**src/rtl/hdcpu_beat_sequencer.sv**
```systemverilog
// Beat and run-state sequencer for the hardwired HD-CPU controller.
// Issues the one-hot machine-cycle beat W[3:1], tracks ST0, latches MODE and counts cycles.
module hdcpu_beat_sequencer #(
    parameter int CNT_W = 8
) (
    input  logic             T3,
    input  logic             CLR,
    input  logic             QD,
    input  logic [2:0]       SW,
    input  logic             SHORT,
    input  logic             LONG,
    input  logic             STOP,
    input  logic             SST0,
    output logic [2:0]       W,
    output logic             ST0,
    output logic             RUN,
    output logic [2:0]       MODE,
    output logic [CNT_W-1:0] CYCLES
);

    typedef enum logic [1:0] {
        HALT = 2'd0,
        B1   = 2'd1,
        B2   = 2'd2,
        B3   = 2'd3
    } state_t;

    localparam logic [CNT_W-1:0] CNT_ONE = 1;

    state_t state_q, state_d;
    state_t resume_q, resume_d;
    state_t nat_beat;
    logic   cycle_end;
    logic   mode_load;

    function automatic logic [2:0] beat_onehot(input state_t s);
        case (s)
            B1:      beat_onehot = 3'b001;
            B2:      beat_onehot = 3'b010;
            B3:      beat_onehot = 3'b100;
            default: beat_onehot = 3'b000;
        endcase
    endfunction

    // NOTE: every signal driven here gets a default first, so no path can infer a latch.
    always_comb begin
        nat_beat  = B1;
        state_d   = state_q;
        resume_d  = resume_q;
        cycle_end = 1'b0;
        mode_load = 1'b0;

        case (state_q)
            B1:      nat_beat = SHORT ? B1 : B2;
            B2:      nat_beat = LONG  ? B3 : B1;
            default: nat_beat = B1;
        endcase

        if (state_q == HALT) begin
            if (QD) begin
                state_d   = resume_q;
                mode_load = 1'b1;
            end
        end else begin
            // A cycle end still counts when STOP halts on the same edge.
            cycle_end = (nat_beat == B1);
            if (STOP) begin
                state_d  = HALT;
                resume_d = nat_beat;
            end else begin
                state_d  = nat_beat;
            end
        end
    end

    // NOTE: state registers use non-blocking assignments so all flops sample the same pre-edge values.
    always_ff @(posedge T3 or negedge CLR) begin
        if (!CLR) begin
            state_q  <= HALT;
            resume_q <= B1;
            W        <= 3'b000;
            RUN      <= 1'b0;
            ST0      <= 1'b0;
            MODE     <= 3'b000;
            CYCLES   <= '0;
        end else begin
            state_q  <= state_d;
            resume_q <= resume_d;
            W        <= beat_onehot(state_d);
            RUN      <= (state_d != HALT);
            if (mode_load) begin
                MODE <= SW;
            end
            if (cycle_end) begin
                CYCLES <= CYCLES + CNT_ONE;
                if (SST0) begin
                    ST0 <= 1'b1;
                end
            end
        end
    end

endmodule

```
**config.mk**
```make
export PLATFORM = asap7
export DESIGN_NAME = hdcpu_beat_sequencer
export DESIGN_NICKNAME = d
export VERILOG_FILES = /design/src/rtl/hdcpu_beat_sequencer.sv
export SDC_FILE = /design/constraint.sdc
export NUM_CORES = 1
export LEC_CHECK = 0
export ABC_AREA = 1
export BUFFER_PORTS_ARGS = -buffer_cell BUFx4_ASAP7_75t_R
export CAP_MARGIN = 30
export CELL_PAD_IN_SITES_DETAIL_PLACEMENT = 2
export CELL_PAD_IN_SITES_GLOBAL_PLACEMENT = 2
export CORE_MARGIN = 0.5
export CORE_UTILIZATION = 30
export CORNER = TC
export CTS_BUF_LIST = BUFx8_ASAP7_75t_R
export CTS_CLUSTER_DIAMETER = 5
export DETAILED_ROUTE_END_ITERATION = 10
export GPL_TIMING_DRIVEN = 0
export PLACE_DENSITY_LB_ADDON = 0.1
export SLEW_MARGIN = 5
export SYNTH_ARGS = -nofsm -noshare
export SYNTH_HDL_FRONTEND = slang
export SYNTH_SLANG_ARGS = --single-unit
```
**constraint.sdc**
```tcl
# times in ps, capacitances in fF
create_clock -name T3 -period 180 [get_ports T3]
set_input_delay 36 -clock T3 [delete_from_list [all_inputs] [get_ports T3]]
set_output_delay 36 -clock T3 [all_outputs]
set_load 2 [all_outputs]
```
# Word-level counts from Yosys, hierarchy flattened
# Index checks and enable logic that the tools add are counted.
dict set report word_totals {
  reg_bits 20
  inputBits 10
  output_inout_bits 16
  wordCells 29
}
dict set report op_classes {
  n_addsub 1
  n_eq_ne 6
  mux 10
  bitwise_logic 1
  n_reduce_logical 4
}
# operator count
set ops {}
lappend ops {{2-to-1 mux 2 bit} 5}
lappend ops {{one-hot mux 3 bit (3 select lines)} 1}
lappend ops {{adder 8 x 1 -> 8 bit (second input constant)} 1}
lappend ops {{== test 2 x 1 -> 1 bit (second input constant)} 3}
lappend ops {{== test 2 bit (second input constant)} 3}
lappend ops {{one-hot mux 2 bit (2 select lines)} 1}
lappend ops {{AND reduction 2 bit} 2}
lappend ops {{2-to-1 mux 1 bit} 3}
lappend ops {{zero test 2 bit} 1}
lappend ops {{nonzero test 2 bit} 1}
lappend ops {{NOT 1 bit} 1}

# Depth between registers and ports, before layout
# Gate-level depths: netlist (run 1).
dict set report depth {
  word_depth 6
  mapped_depth 7
  mapped_depth_nobuf 7
}

# Least setup slack after synthesis (run 1)
# Ideal clock, no wire load.
dict set report synth_timing {
  kind {flip-flop to flip-flop}
  from {register state_q[1]}
  to {register RUN}
  setup_time_ps 27.4
  t_arrival_ps 175.9
  required_time_ps 152.6
  setup_slack_ps -23.2
  path_stages_with_launch 6
  path_buffers 1
  period_less_slack_ps 203.2
  path_cell_list {DFFASRHQNx1 AND3x1 BUFx6f INVx1 OA21x2 NAND2x1}
}
dict set report synth_via {
  elab_chain_cells 5
  elab_cells_between_ends 8
  classes_between {eq/ne: 2; mux: 4; reduce/logical: 2}
}
# item line
set synth_lines {}
lappend synth_lines {{start: declaration} 30} ;# state_t state_q, state_d;
lappend synth_lines {{start signal: assignment} 87} ;# state_q <= state_d;
lappend synth_lines {{== test 2 bit / == test 2 x 1 -> 1 bit (equally long branches)} 53} ;# case (state_q)
lappend synth_lines {{one-hot mux 2 bit (2 select lines)} 53}
lappend synth_lines {{2-to-1 mux 2 bit} 67} ;# if (STOP) begin
lappend synth_lines {{2-to-1 mux 2 bit *} 59} ;# if (state_q == HALT) begin
lappend synth_lines {{nonzero test 2 bit *} 90} ;# RUN <= (state_d != HALT);
lappend synth_lines {{end signal: assignment} 90}
lappend synth_lines {{end: declaration} 16} ;# output logic RUN,
# Every way passes the cells marked *; elsewhere a longest branch is shown, timed or not.
# A chain may end at the register's enable or synchronous reset.

# Final worst setup path (run 1)
dict set report layout_timing {
  from {register state_q[1]}
  to {register CYCLES[3]}
}
dict set report layout_via {
  elab_chain_cells 4
  elab_cells_between_ends 6
  classes_between {eq/ne: 3; mux: 2; reduce/logical: 1}
}
# item line
set layout_lines {}
lappend layout_lines {{== test 2 bit / == test 2 x 1 -> 1 bit (equally long branches)} 53}
lappend layout_lines {{one-hot mux 2 bit (2 select lines)} 53}
lappend layout_lines {{== test 2 x 1 -> 1 bit} 66} ;# cycle_end = (nat_beat == B1);
lappend layout_lines {{2-to-1 mux 1 bit *} 59}
lappend layout_lines {{end signal: assignment} 95} ;# CYCLES <= CYCLES + CNT_ONE;
lappend layout_lines {{end: declaration} 18} ;# output logic [CNT_W-1:0] CYCLES
# Marks and branches as above.

==> results.py, run 1 <==
metrics = {
    "power_and_ir_drop": {
        "p_total_uw": 816.0,
        "power.density_nw_per_um2": 34440,
        "p_leak_uw": 0.01946,
        "vdd_ir_drop_max_mv": 5.873,
    },
    "finish": {
        "multi_input_area_sq_um": 6.444,
        "seqCellArea_sq_um": 7.582,
        "layout-drive-gt1-share_pct": 49.71,
        "fill_cells": 317,
        "fin_area_sq_um": 23.69,
        "finalNetCount": 182,
        "diodes": 0,
        "syn_to_final_growth_pct": 55.50,
    },
    "place": {
        "hpwlAfterDp_um": 220.4,
        "port_buffers": 25,
        "gp_congestion": 0.4999,
        "dpl_cell_area_sq_um": 20.15,
    },
    "timing": {
        "fin_hold_ws_ps": 9.027,
        "worst_slack_ps": -30.68,
        "rsz0062_at_grt": "yes",
        "layout_worst_path_cycle_share_pct": 117.0,
        "post-route-min-period_ps": 210.7,
        "relSlewSlack_pct": 82.91,
        "fmax_mhz": 4747,
        "hold_viol": 0,
        "fin_skew_ps": 1.829,
        "finalSetupViolCount": 27,
        "slew_viol_final": 0,
        "tightest_slew_ps": 54.69,
    },
    "hold_path": {
        "timing.hold.worst.start": "STOP",
        "hold_path.class": "in -> reg",
    },
    "drt": {
        "vias": 1054,
        "wl_per_cell_um": 1.363,
        "ant_nets": 0,
        "routed_via_density": 4.726,
        "wl_um": 304,
        "first_pass_iters": 2,
        "drc": 0,
        "drt_iter0_drc": 16,
    },
    "synth": {
        "synth_seq_cells": 20,
        "synth_cells": 102,
        "synth.distinct_cells": 22,
        "synth_seq_area_share_pct": 49.76,
        "synth_area_sq_um": 15.24,
        "syn_avg_cell_area_sq_um": 0.1494,
        "synth_warnings": 1,
    },
    "clocking": {
        "path_clk_slew_ps": 15,
        "clkLatencyLatePin_ps": 45,
        "htreeDepth": 1,
        "cts_tree": "done",
        "cts_buffers": 3,
        "ctsRootBufferMaster": "BUFx8",
        "cts.sinks": 20,
        "cts.path.max_buffers": 2,
    },
    "die": {
        "num_rows": 26,
        "chipWidth_um": 8.126,
        "pin_count": 26,
        "die-area_sq_um": 66.03,
        "die_y_um": 8.126,
        "design.core.area_sq_um": 49.66,
        "start_util_pct": 30.68,
    },
    "critical_path": {
        "path_class": "reg -> reg",
        "cp-start-kind": "flip-flop",
        "crit_path_end": "CYCLES[3]",
        "r2r_slack_ps": -31,
        "critPathRequiredTime_ps": 209,
        "r2r-start": "state_q[1]",
        "worstRegToRegCells": 5,
        "crit_arrival_ps": 240,
        "cp-end-kind": "flip-flop",
        "critPathMaxFanout": 5,
        "startpoint": "state_q[1]",
        "rr_endpoint": "CYCLES[3]",
    },
    "run": {
        "maxCapViolations": 0,
    },
    "status": {
        "violations": "negative setup slack",
        "status": "finished with violations",
    },
    "global_routing": {
        "grt_pass1_wl_um": 509,
        "grt_overflow": 0,
        "grt_use_m3_pct": 13.92,
        "m4_usage_pct": 1.754,
        "grt_busiest_layer": "M3",
        "grt_max_degree": 21,
        "m2_usage_pct": 11.79,
        "track_usage_pct": 6.209,
        "grt_pass1_vias": 1192,
    },
}
==> worst min path at each step <==
stage | endpoint | slack [ps] | cells past startpoint
final | resume_q[1] | 9 | 2
after global routing | resume_q[1] | 9 | 2
after CTS | resume_q[1] | 8 | 2
after detailed placement | W[0] | 47 | 1
after global placement | W[0] | 47 | 1
after floorplan | resume_q[0] | 9 | 0
==> Yosys cell counts <==
master       number  area, sq um
NOR2x2            2       0.2916
OA21x2            2       0.2041
NAND3x2           1       0.2916
NAND2x2           2       0.2916
OAI21x1           2       0.2333
TIEHIx1           1      0.04374
NAND2x1          10       0.8748
AO21x1            5       0.4374
INVx1            21       0.9185
INVx4             1      0.08748
NOR2x1           12        1.050
NOR3x1            2       0.3208
AO21x2            2       0.2041
XOR2x2            5       0.8019
AOI22x1           2       0.2916
AND3x1            1      0.08748
DFFASRHQNx1      20        7.582
AND2x4            2       0.2916
AOI21x1           3       0.3499
INVx2             2       0.1166
AND2x2            2       0.1750
BUFx6f            2       0.2916
==> worst max-delay path: stages (launching register included) <==
cell and delay (ps):
DFFASRHQNx1 76, NAND2x2 19, NAND2x2 19, NOR2x2 20, AND2x2 27, XOR2x2 33
==> cell usage in the layout, fill, tap and decap left out, types with 2 or more instances in the layout <==
cell	instances
NOR3x1	2
AO21x1	4
OAI21x1	2
AND2x2	2
XOR2x2	5
OA21x2	2
NOR2x1	8
NAND2x1	10
INVx2	8
AO21x2	3
TIEHIx1	20
BUFx3	16
BUFx4f	7
BUFx6f	10
NOR2x2	6
BUFx4	13
AND2x4	2
DFFASRHQNx1	20
NAND2x2	2
INVx1	14
AOI21x1	3
AOI22x1	2
BUFx8	4
==> flip-flops by register name, summed over array words and instances (netlist names) <==
register and flops:
MODE 3, resume_q 2, RUN 1, W 3
state_q 2, CYCLES 8, ST0 1
==> timing repair <==
| action | CTS | global route |
|---|---|---|
| endpoints found under the hold margin | 19 | 0 |
| hold buffers | 1 | 0 |
| setup endpoints to repair | 27 | 32 |
| setup buffers | 17 | 2 |
| gates cloned | 0 | 1 |
| pin swaps | 2 | 0 |
| gates resized for setup | 26 | 9 |
==> final cells by class <==
cell class              count  share of cell area (%)
flip-flops and latches     20                   32.00
multi-input cells          55                   27.20
repair buffers             46                   21.29
well taps                  52                   6.400
inverters                  24                   5.231
tie cells                  20                   3.692
clock buffers               4                   2.954
plain buffers               2                   1.231
==> metal layers <==
| metal | vias to the layer above | wire [um] |
|---|---|---|
| M3 | 33 | 172 |
| M4 | 21 | 9 |
| M5 | 0 | 14 |
| M2 | 583 | 108 |
| M7 | - | 0 |
| M1 | 417 | - |
| M6 | 0 | 0 |
==> logic make-up (layout without fill, tap and decap cells) <==
group                  after synthesis  after routing  synth area share, %
buffers and inverters               26             76                9.282
flip-flops                          20             20                49.76
AND/OR/NAND/NOR                     34             34                24.11
AO/OA/AOI/OAI                       16             16                11.29
other                                1             20               0.2871
XOR/XNOR                             5              5                5.263
==> stage by stage <==
stage	setup WS, ps	instances	utilization [%]	TNS (ps)
final	-30.68	223	47.71	-468.9
after global routing	-38.92	223	47.71	-668.0
after CTS	-31.48	220	46.36	-502.3
after detailed placement	-37.83	198	40.58	-492.6
after global placement	-34.45	198	40.58	-442.2
after floorplan	-21.63	121	-	-262.0
==> power breakdown <==
| group | switching, uW | internal [uW] |
|---|---|---|
| registers | 41.4 | 194 |
| logic | 211 | 252 |
| clock network | 42.6 | 75.3 |
| total | 295 | 521 |
No activity file was read; power rests on OpenSTA's default activity.
==> run 2: changes to the inputs <==
CTS_CLUSTER_SIZE = 28   (was default)
SETUP_SLACK_MARGIN = 20.0   (was default)
==> run 2 against run 1 <==
Against the previous run:
- sequential cell count is the same
- worst setup slack worse by 0.82 ps
- total power is 1.3% lower
- global-route usage increased by 0.21 points
- critical path depth unchanged
- core utilization up 0.26 points
- final cell count grew 0.45%
- non-clock buffer count rose by 2
- wire length increased by 1.6%
- the flow still finishes with violations (negative setup slack)
==> results.py, run 2 (same netlist as run 1, synthesis figures left out) <==
metrics = {
    "critical_path": {
        "worstRegToRegCells": 5,
        "cp-end-kind": "flip-flop",
        "cp_common_cell": "NAND2x2",
        "path_buf_inv": 1,
        "cpPeakStageDelay_ps": 76,
        "r2r-start": "state_q[1]",
        "cp-start-kind": "flip-flop",
        "worst-path-stages": 5,
        "cpMaxStageDelayCell": "DFFASRHQNx1",
        "r2r_slack_ps": -32,
        "rr_endpoint": "CYCLES[0]",
        "path_delay_family": "flip-flops",
        "path_class": "reg -> reg",
        "crit_arrival_ps": 240,
        "critPathMaxFanout": 5,
        "critPathRequiredTime_ps": 209,
        "path_cells": "NAND2x2, NAND2x2, NOR2x2, BUFx6f, XOR2x2",
    },
    "global_routing": {
        "grt_pass1_wl_um": 525,
        "grt_max_degree": 21,
        "grt_overflow": 0,
        "track_usage_pct": 6.422,
        "grt_pass1_vias": 1202,
    },
    "finish": {
        "regMostFlops": "CYCLES",
        "layout-drive-gt1-share_pct": 50.58,
        "finalNetCount": 184,
        "diodes": 0,
        "fill_cells": 338,
        "final_cell_mix": "20 x DFFASRHQNx1, 20 x TIEHIx1, 19 x BUFx3",
        "stdcell_count": 224,
        "syn_to_final_growth_pct": 56.36,
        "multi_input_area_sq_um": 6.561,
        "fin_area_sq_um": 23.82,
        "seqCellArea_sq_um": 7.582,
        "largest_reg_flops": 8,
        "largest_registers": "CYCLES x8, MODE x3, W x3",
        "final_util_pct": 47.97,
    },
    "timing": {
        "finalSetupViolCount": 27,
        "worst_slack_ps": -31.50,
        "post-route-min-period_ps": 211.5,
        "hold_viol": 0,
        "relSlewSlack_pct": 82.87,
        "slew_viol_final": 0,
        "fmax_mhz": 4728,
        "fin_skew_ps": 1.538,
        "tightest_slew_ps": 54.81,
        "fin_hold_ws_ps": 9.382,
        "rsz0062_at_grt": "yes",
        "layout_worst_path_cycle_share_pct": 117.5,
    },
    "die": {
        "num_rows": 26,
        "start_util_pct": 30.68,
        "chipWidth_um": 8.126,
        "die_y_um": 8.126,
        "design.core.area_sq_um": 49.66,
        "pin_count": 26,
        "die-area_sq_um": 66.03,
    },
    "clocking": {
        "cts_buffers": 3,
        "ctsRootBufferMaster": "BUFx8",
        "htreeDepth": 1,
        "cts.sinks": 20,
        "clkLatencyLatePin_ps": 45,
        "path_clk_slew_ps": 15,
        "cts.path.max_buffers": 2,
        "cts_tree": "done",
    },
    "power_and_ir_drop": {
        "power.density_nw_per_um2": 33800,
        "p_leak_uw": 0.01973,
        "vdd_ir_drop_max_mv": 5.704,
    },
    "hold_path": {
        "timing.hold.worst.start": "STOP",
        "hold_path.class": "in -> reg",
        "holdPathEnd": "resume_q[1]",
        "whs_path_depth": 2,
    },
    "drt": {
        "m2Wirelength_um": 107,
        "wl_m3_um": 173,
        "first_pass_iters": 2,
        "routed_via_density": 4.777,
        "wl_um": 309,
        "drt_iter0_drc": 25,
        "wl_m4_um": 12,
        "ant_nets": 0,
        "drc": 0,
        "vias": 1070,
        "wl_per_cell_um": 1.379,
    },
    "run": {
        "maxCapViolations": 0,
    },
    "status": {
        "status": "finished with violations",
        "violations": "negative setup slack",
    },
    "place": {
        "gp_congestion": 0.4991,
        "dpl_cell_area_sq_um": 20.15,
        "hpwlAfterDp_um": 218.4,
        "port_buffers": 25,
        "numPlacedInstances": 198,
        "place_ws_ps": -38.95,
    },
}
==> run 2: cell type report <==
class / instances / area share, %
sequential: 20 / 31.82
multi-input combinational: 55 / 27.54
timing repair buffer: 48 / 22.03
tap: 52 / 6.365
inverter: 24 / 5.141
tie: 20 / 3.672
clock buffer: 3 / 2.203
buffer: 2 / 1.224
==> run 2: worst max path at each step <==
stage	endpoint	slack [ps]	start
detailed placement	CYCLES[7]	-39	state_q[1]
finish	CYCLES[0]	-32	state_q[1]
CTS	CYCLES[0]	-30	state_q[1]
global route	CYCLES[7]	-38	state_q[1]
global placement	CYCLES[6]	-33	state_q[1]
floorplan	RUN	-22	state_q[1]
==> run 2: what timing repair did <==
action                                 in CTS  in global routing
pin swaps                                   5                  7
setup buffers                              17                  4
setup endpoints to repair                  36                 36
endpoints found under the hold margin      19                  0
resized for setup                          39                  2
hold buffers                                1                  0
gates cloned                                1                  0
==> run 2: metrics by stage <==
stage	setup TNS (ps)	total power, uW
after global routing	-629.1	837.6
after global placement	-419.3	583.3
after detailed placement	-456.3	590.9
after CTS	-446.1	796.1
final	-466.4	805.3
after floorplan	-260.1	490.1
==> run 2: power breakdown <==
group / switching [uW] / internal [uW] / leakage (uW)
Clock: 42.1 / 56.9 / 0.000716
Sequential: 41.4 / 194 / 0.00339
Combinational: 215 / 255 / 0.0156
==> run 2: metal layers <==
metal | part of all wire, % | vias up | GRT usage, %
M4 | 3.9 | 21 | 2.130
M3 | 56 | 31 | 14.31
M7 | 0 | - | 0
M5 | 4.9 | 0 | 2.887
M2 | 35 | 598 | 11.68
M6 | 0 | 0 | 0
M1 | - | 420 | -
==> run 3: changes to the inputs <==
RECOVER_POWER = 50   (was default)
==> run 3 against run 2 <==
Against the previous run:
- the run still ends with negative setup slack unresolved
- cell area decreased by 0.12%
- die area unchanged
- combinational power about the same
- fmax about the same
==> results.py, run 3 (same netlist as run 1, synthesis figures left out) <==
metrics = {
    "drt": {
        "m2Wirelength_um": 108,
        "wl_m3_um": 173,
        "wl_m4_um": 12,
        "first_pass_iters": 2,
        "routed_via_density": 4.750,
        "vias": 1064,
        "wl_um": 310,
        "drt_iter0_drc": 23,
        "wl_per_cell_um": 1.384,
        "ant_nets": 0,
        "drc": 0,
    },
    "timing": {
        "hold_viol": 0,
        "fin_skew_ps": 1.537,
        "finalSetupViolCount": 27,
        "layout_worst_path_cycle_share_pct": 117.5,
        "fmax_mhz": 4728,
        "fin_hold_ws_ps": 9.397,
        "worst_slack_ps": -31.51,
        "tightest_slew_ps": 92.33,
        "slew_viol_final": 0,
        "relSlewSlack_pct": 71.15,
        "rsz0062_at_grt": "yes",
        "post-route-min-period_ps": 211.5,
    },
    "global_routing": {
        "grt_pass1_wl_um": 525,
        "track_usage_pct": 6.422,
        "grt_overflow": 0,
        "grt_max_degree": 21,
        "grt_pass1_vias": 1202,
    },
    "critical_path": {
        "cp-end-kind": "flip-flop",
        "rr_endpoint": "CYCLES[0]",
        "crit_arrival_ps": 240,
        "critPathMaxFanout": 5,
        "startpoint": "state_q[1]",
        "r2r_slack_ps": -32,
        "worstRegToRegCells": 5,
        "path_class": "reg -> reg",
        "r2r-start": "state_q[1]",
        "critPathRequiredTime_ps": 209,
        "crit_path_end": "CYCLES[0]",
        "cp-start-kind": "flip-flop",
    },
    "finish": {
        "fill_cells": 339,
        "diodes": 0,
        "finalNetCount": 184,
        "fin_area_sq_um": 23.79,
        "syn_to_final_growth_pct": 56.17,
        "final_cell_mix": "20 x DFFASRHQNx1, 20 x TIEHIx1, 19 x BUFx3",
        "seqCellArea_sq_um": 7.582,
        "multi_input_area_sq_um": 6.561,
        "largest_registers": "CYCLES x8, MODE x3, W x3",
        "largest_reg_flops": 8,
        "regMostFlops": "CYCLES",
        "layout-drive-gt1-share_pct": 50.58,
    },
    "clocking": {
        "path_clk_slew_ps": 15,
        "cts_buffers": 3,
        "htreeDepth": 1,
        "cts_tree": "done",
        "cts.path.max_buffers": 2,
        "ctsRootBufferMaster": "BUFx8",
        "cts.sinks": 20,
        "clkLatencyLatePin_ps": 45,
    },
    "place": {
        "port_buffers": 25,
        "gp_congestion": 0.4991,
        "hpwlAfterDp_um": 218.4,
        "dpl_cell_area_sq_um": 20.15,
        "place_ws_ps": -38.95,
    },
    "power_and_ir_drop": {
        "power.density_nw_per_um2": 33840,
        "p_leak_uw": 0.01968,
        "vdd_ir_drop_max_mv": 5.704,
    },
    "run": {
        "maxCapViolations": 0,
    },
    "die": {
        "die-area_sq_um": 66.03,
        "start_util_pct": 30.68,
        "num_rows": 26,
        "pin_count": 26,
        "die_y_um": 8.126,
        "chipWidth_um": 8.126,
        "design.core.area_sq_um": 49.66,
    },
    "status": {
        "violations": "negative setup slack",
        "status": "finished with violations",
    },
    "hold_path": {
        "hold_path.class": "in -> reg",
    },
}
[run 3: changes by cell type in the layout (fill, tap and decap cells not counted)]
cell	before	now
BUFx2	1	2
BUFx4	9	8
[run 3: report_power, final]
group	switching [uW]	internal, uW
clock network	42.1	56.9
logic	215	255
registers	41.3	194
[run 3: repair_timing]
item,in CTS,in global routing
endpoints found under the setup margin,36,36
setup buffers,17,4
hold buffers,1,0
resized for setup,39,2
gates cloned,1,0
hold endpoints to repair,19,0
pin swaps,5,7
[run 3: layout make-up]
type                    instances  share of cell area (%)
tie cells                      20                   3.676
repair buffers                 48                   21.94
well taps                      52                   6.373
plain buffers                   2                   1.225
flip-flops and latches         20                   31.86
clock buffers                   3                   2.206
inverters                      24                   5.147
multi-input cells              55                   27.57
[run 3: worst max-delay path: stages, from the launching register on]
cell and delay [ps]:
DFFASRHQNx1 76, NAND2x2 18, NAND2x2 20, NOR2x2 23, BUFx6f 25, XOR2x2 32
[run 3: worst min path at each step]
stage / startpoint / to / slack, ps / cells past startpoint
5_1_grt: STOP / resume_q[1] / 10 / 2
4_1_cts: STOP / resume_q[1] / 10 / 2
6_report: STOP / resume_q[1] / 9 / 2
2_1_floorplan: CLR / resume_q[0] / 9 / 0
3_5_place_dp: CLR / W[0] / 48 / 1
3_3_place_gp: CLR / W[0] / 47 / 1
[run 3: metal layers]
metal  global-route usage (%)  vias up  part of all wire, %
M1                          -      420                    -
M2                      11.68      592                   35
M3                      14.31       31                   56
M4                      2.130       21                  3.9
M5                      2.887        0                  4.8
M6                          0        0                    0
M7                          0        -                    0
[run 3: stage by stage]
step / instances / util (%) / setup TNS (ps) / total power, uW
2_1_floorplan: 121 / - / -260.1 / 490.1
3_3_place_gp: 198 / 40.58 / -419.3 / 583.3
3_5_place_dp: 198 / 40.58 / -456.3 / 590.9
4_1_cts: 220 / 47.21 / -446.1 / 796.1
5_1_grt: 224 / 47.92 / -629.1 / 837.4
6_report: 224 / 47.92 / -466.1 / 805.1
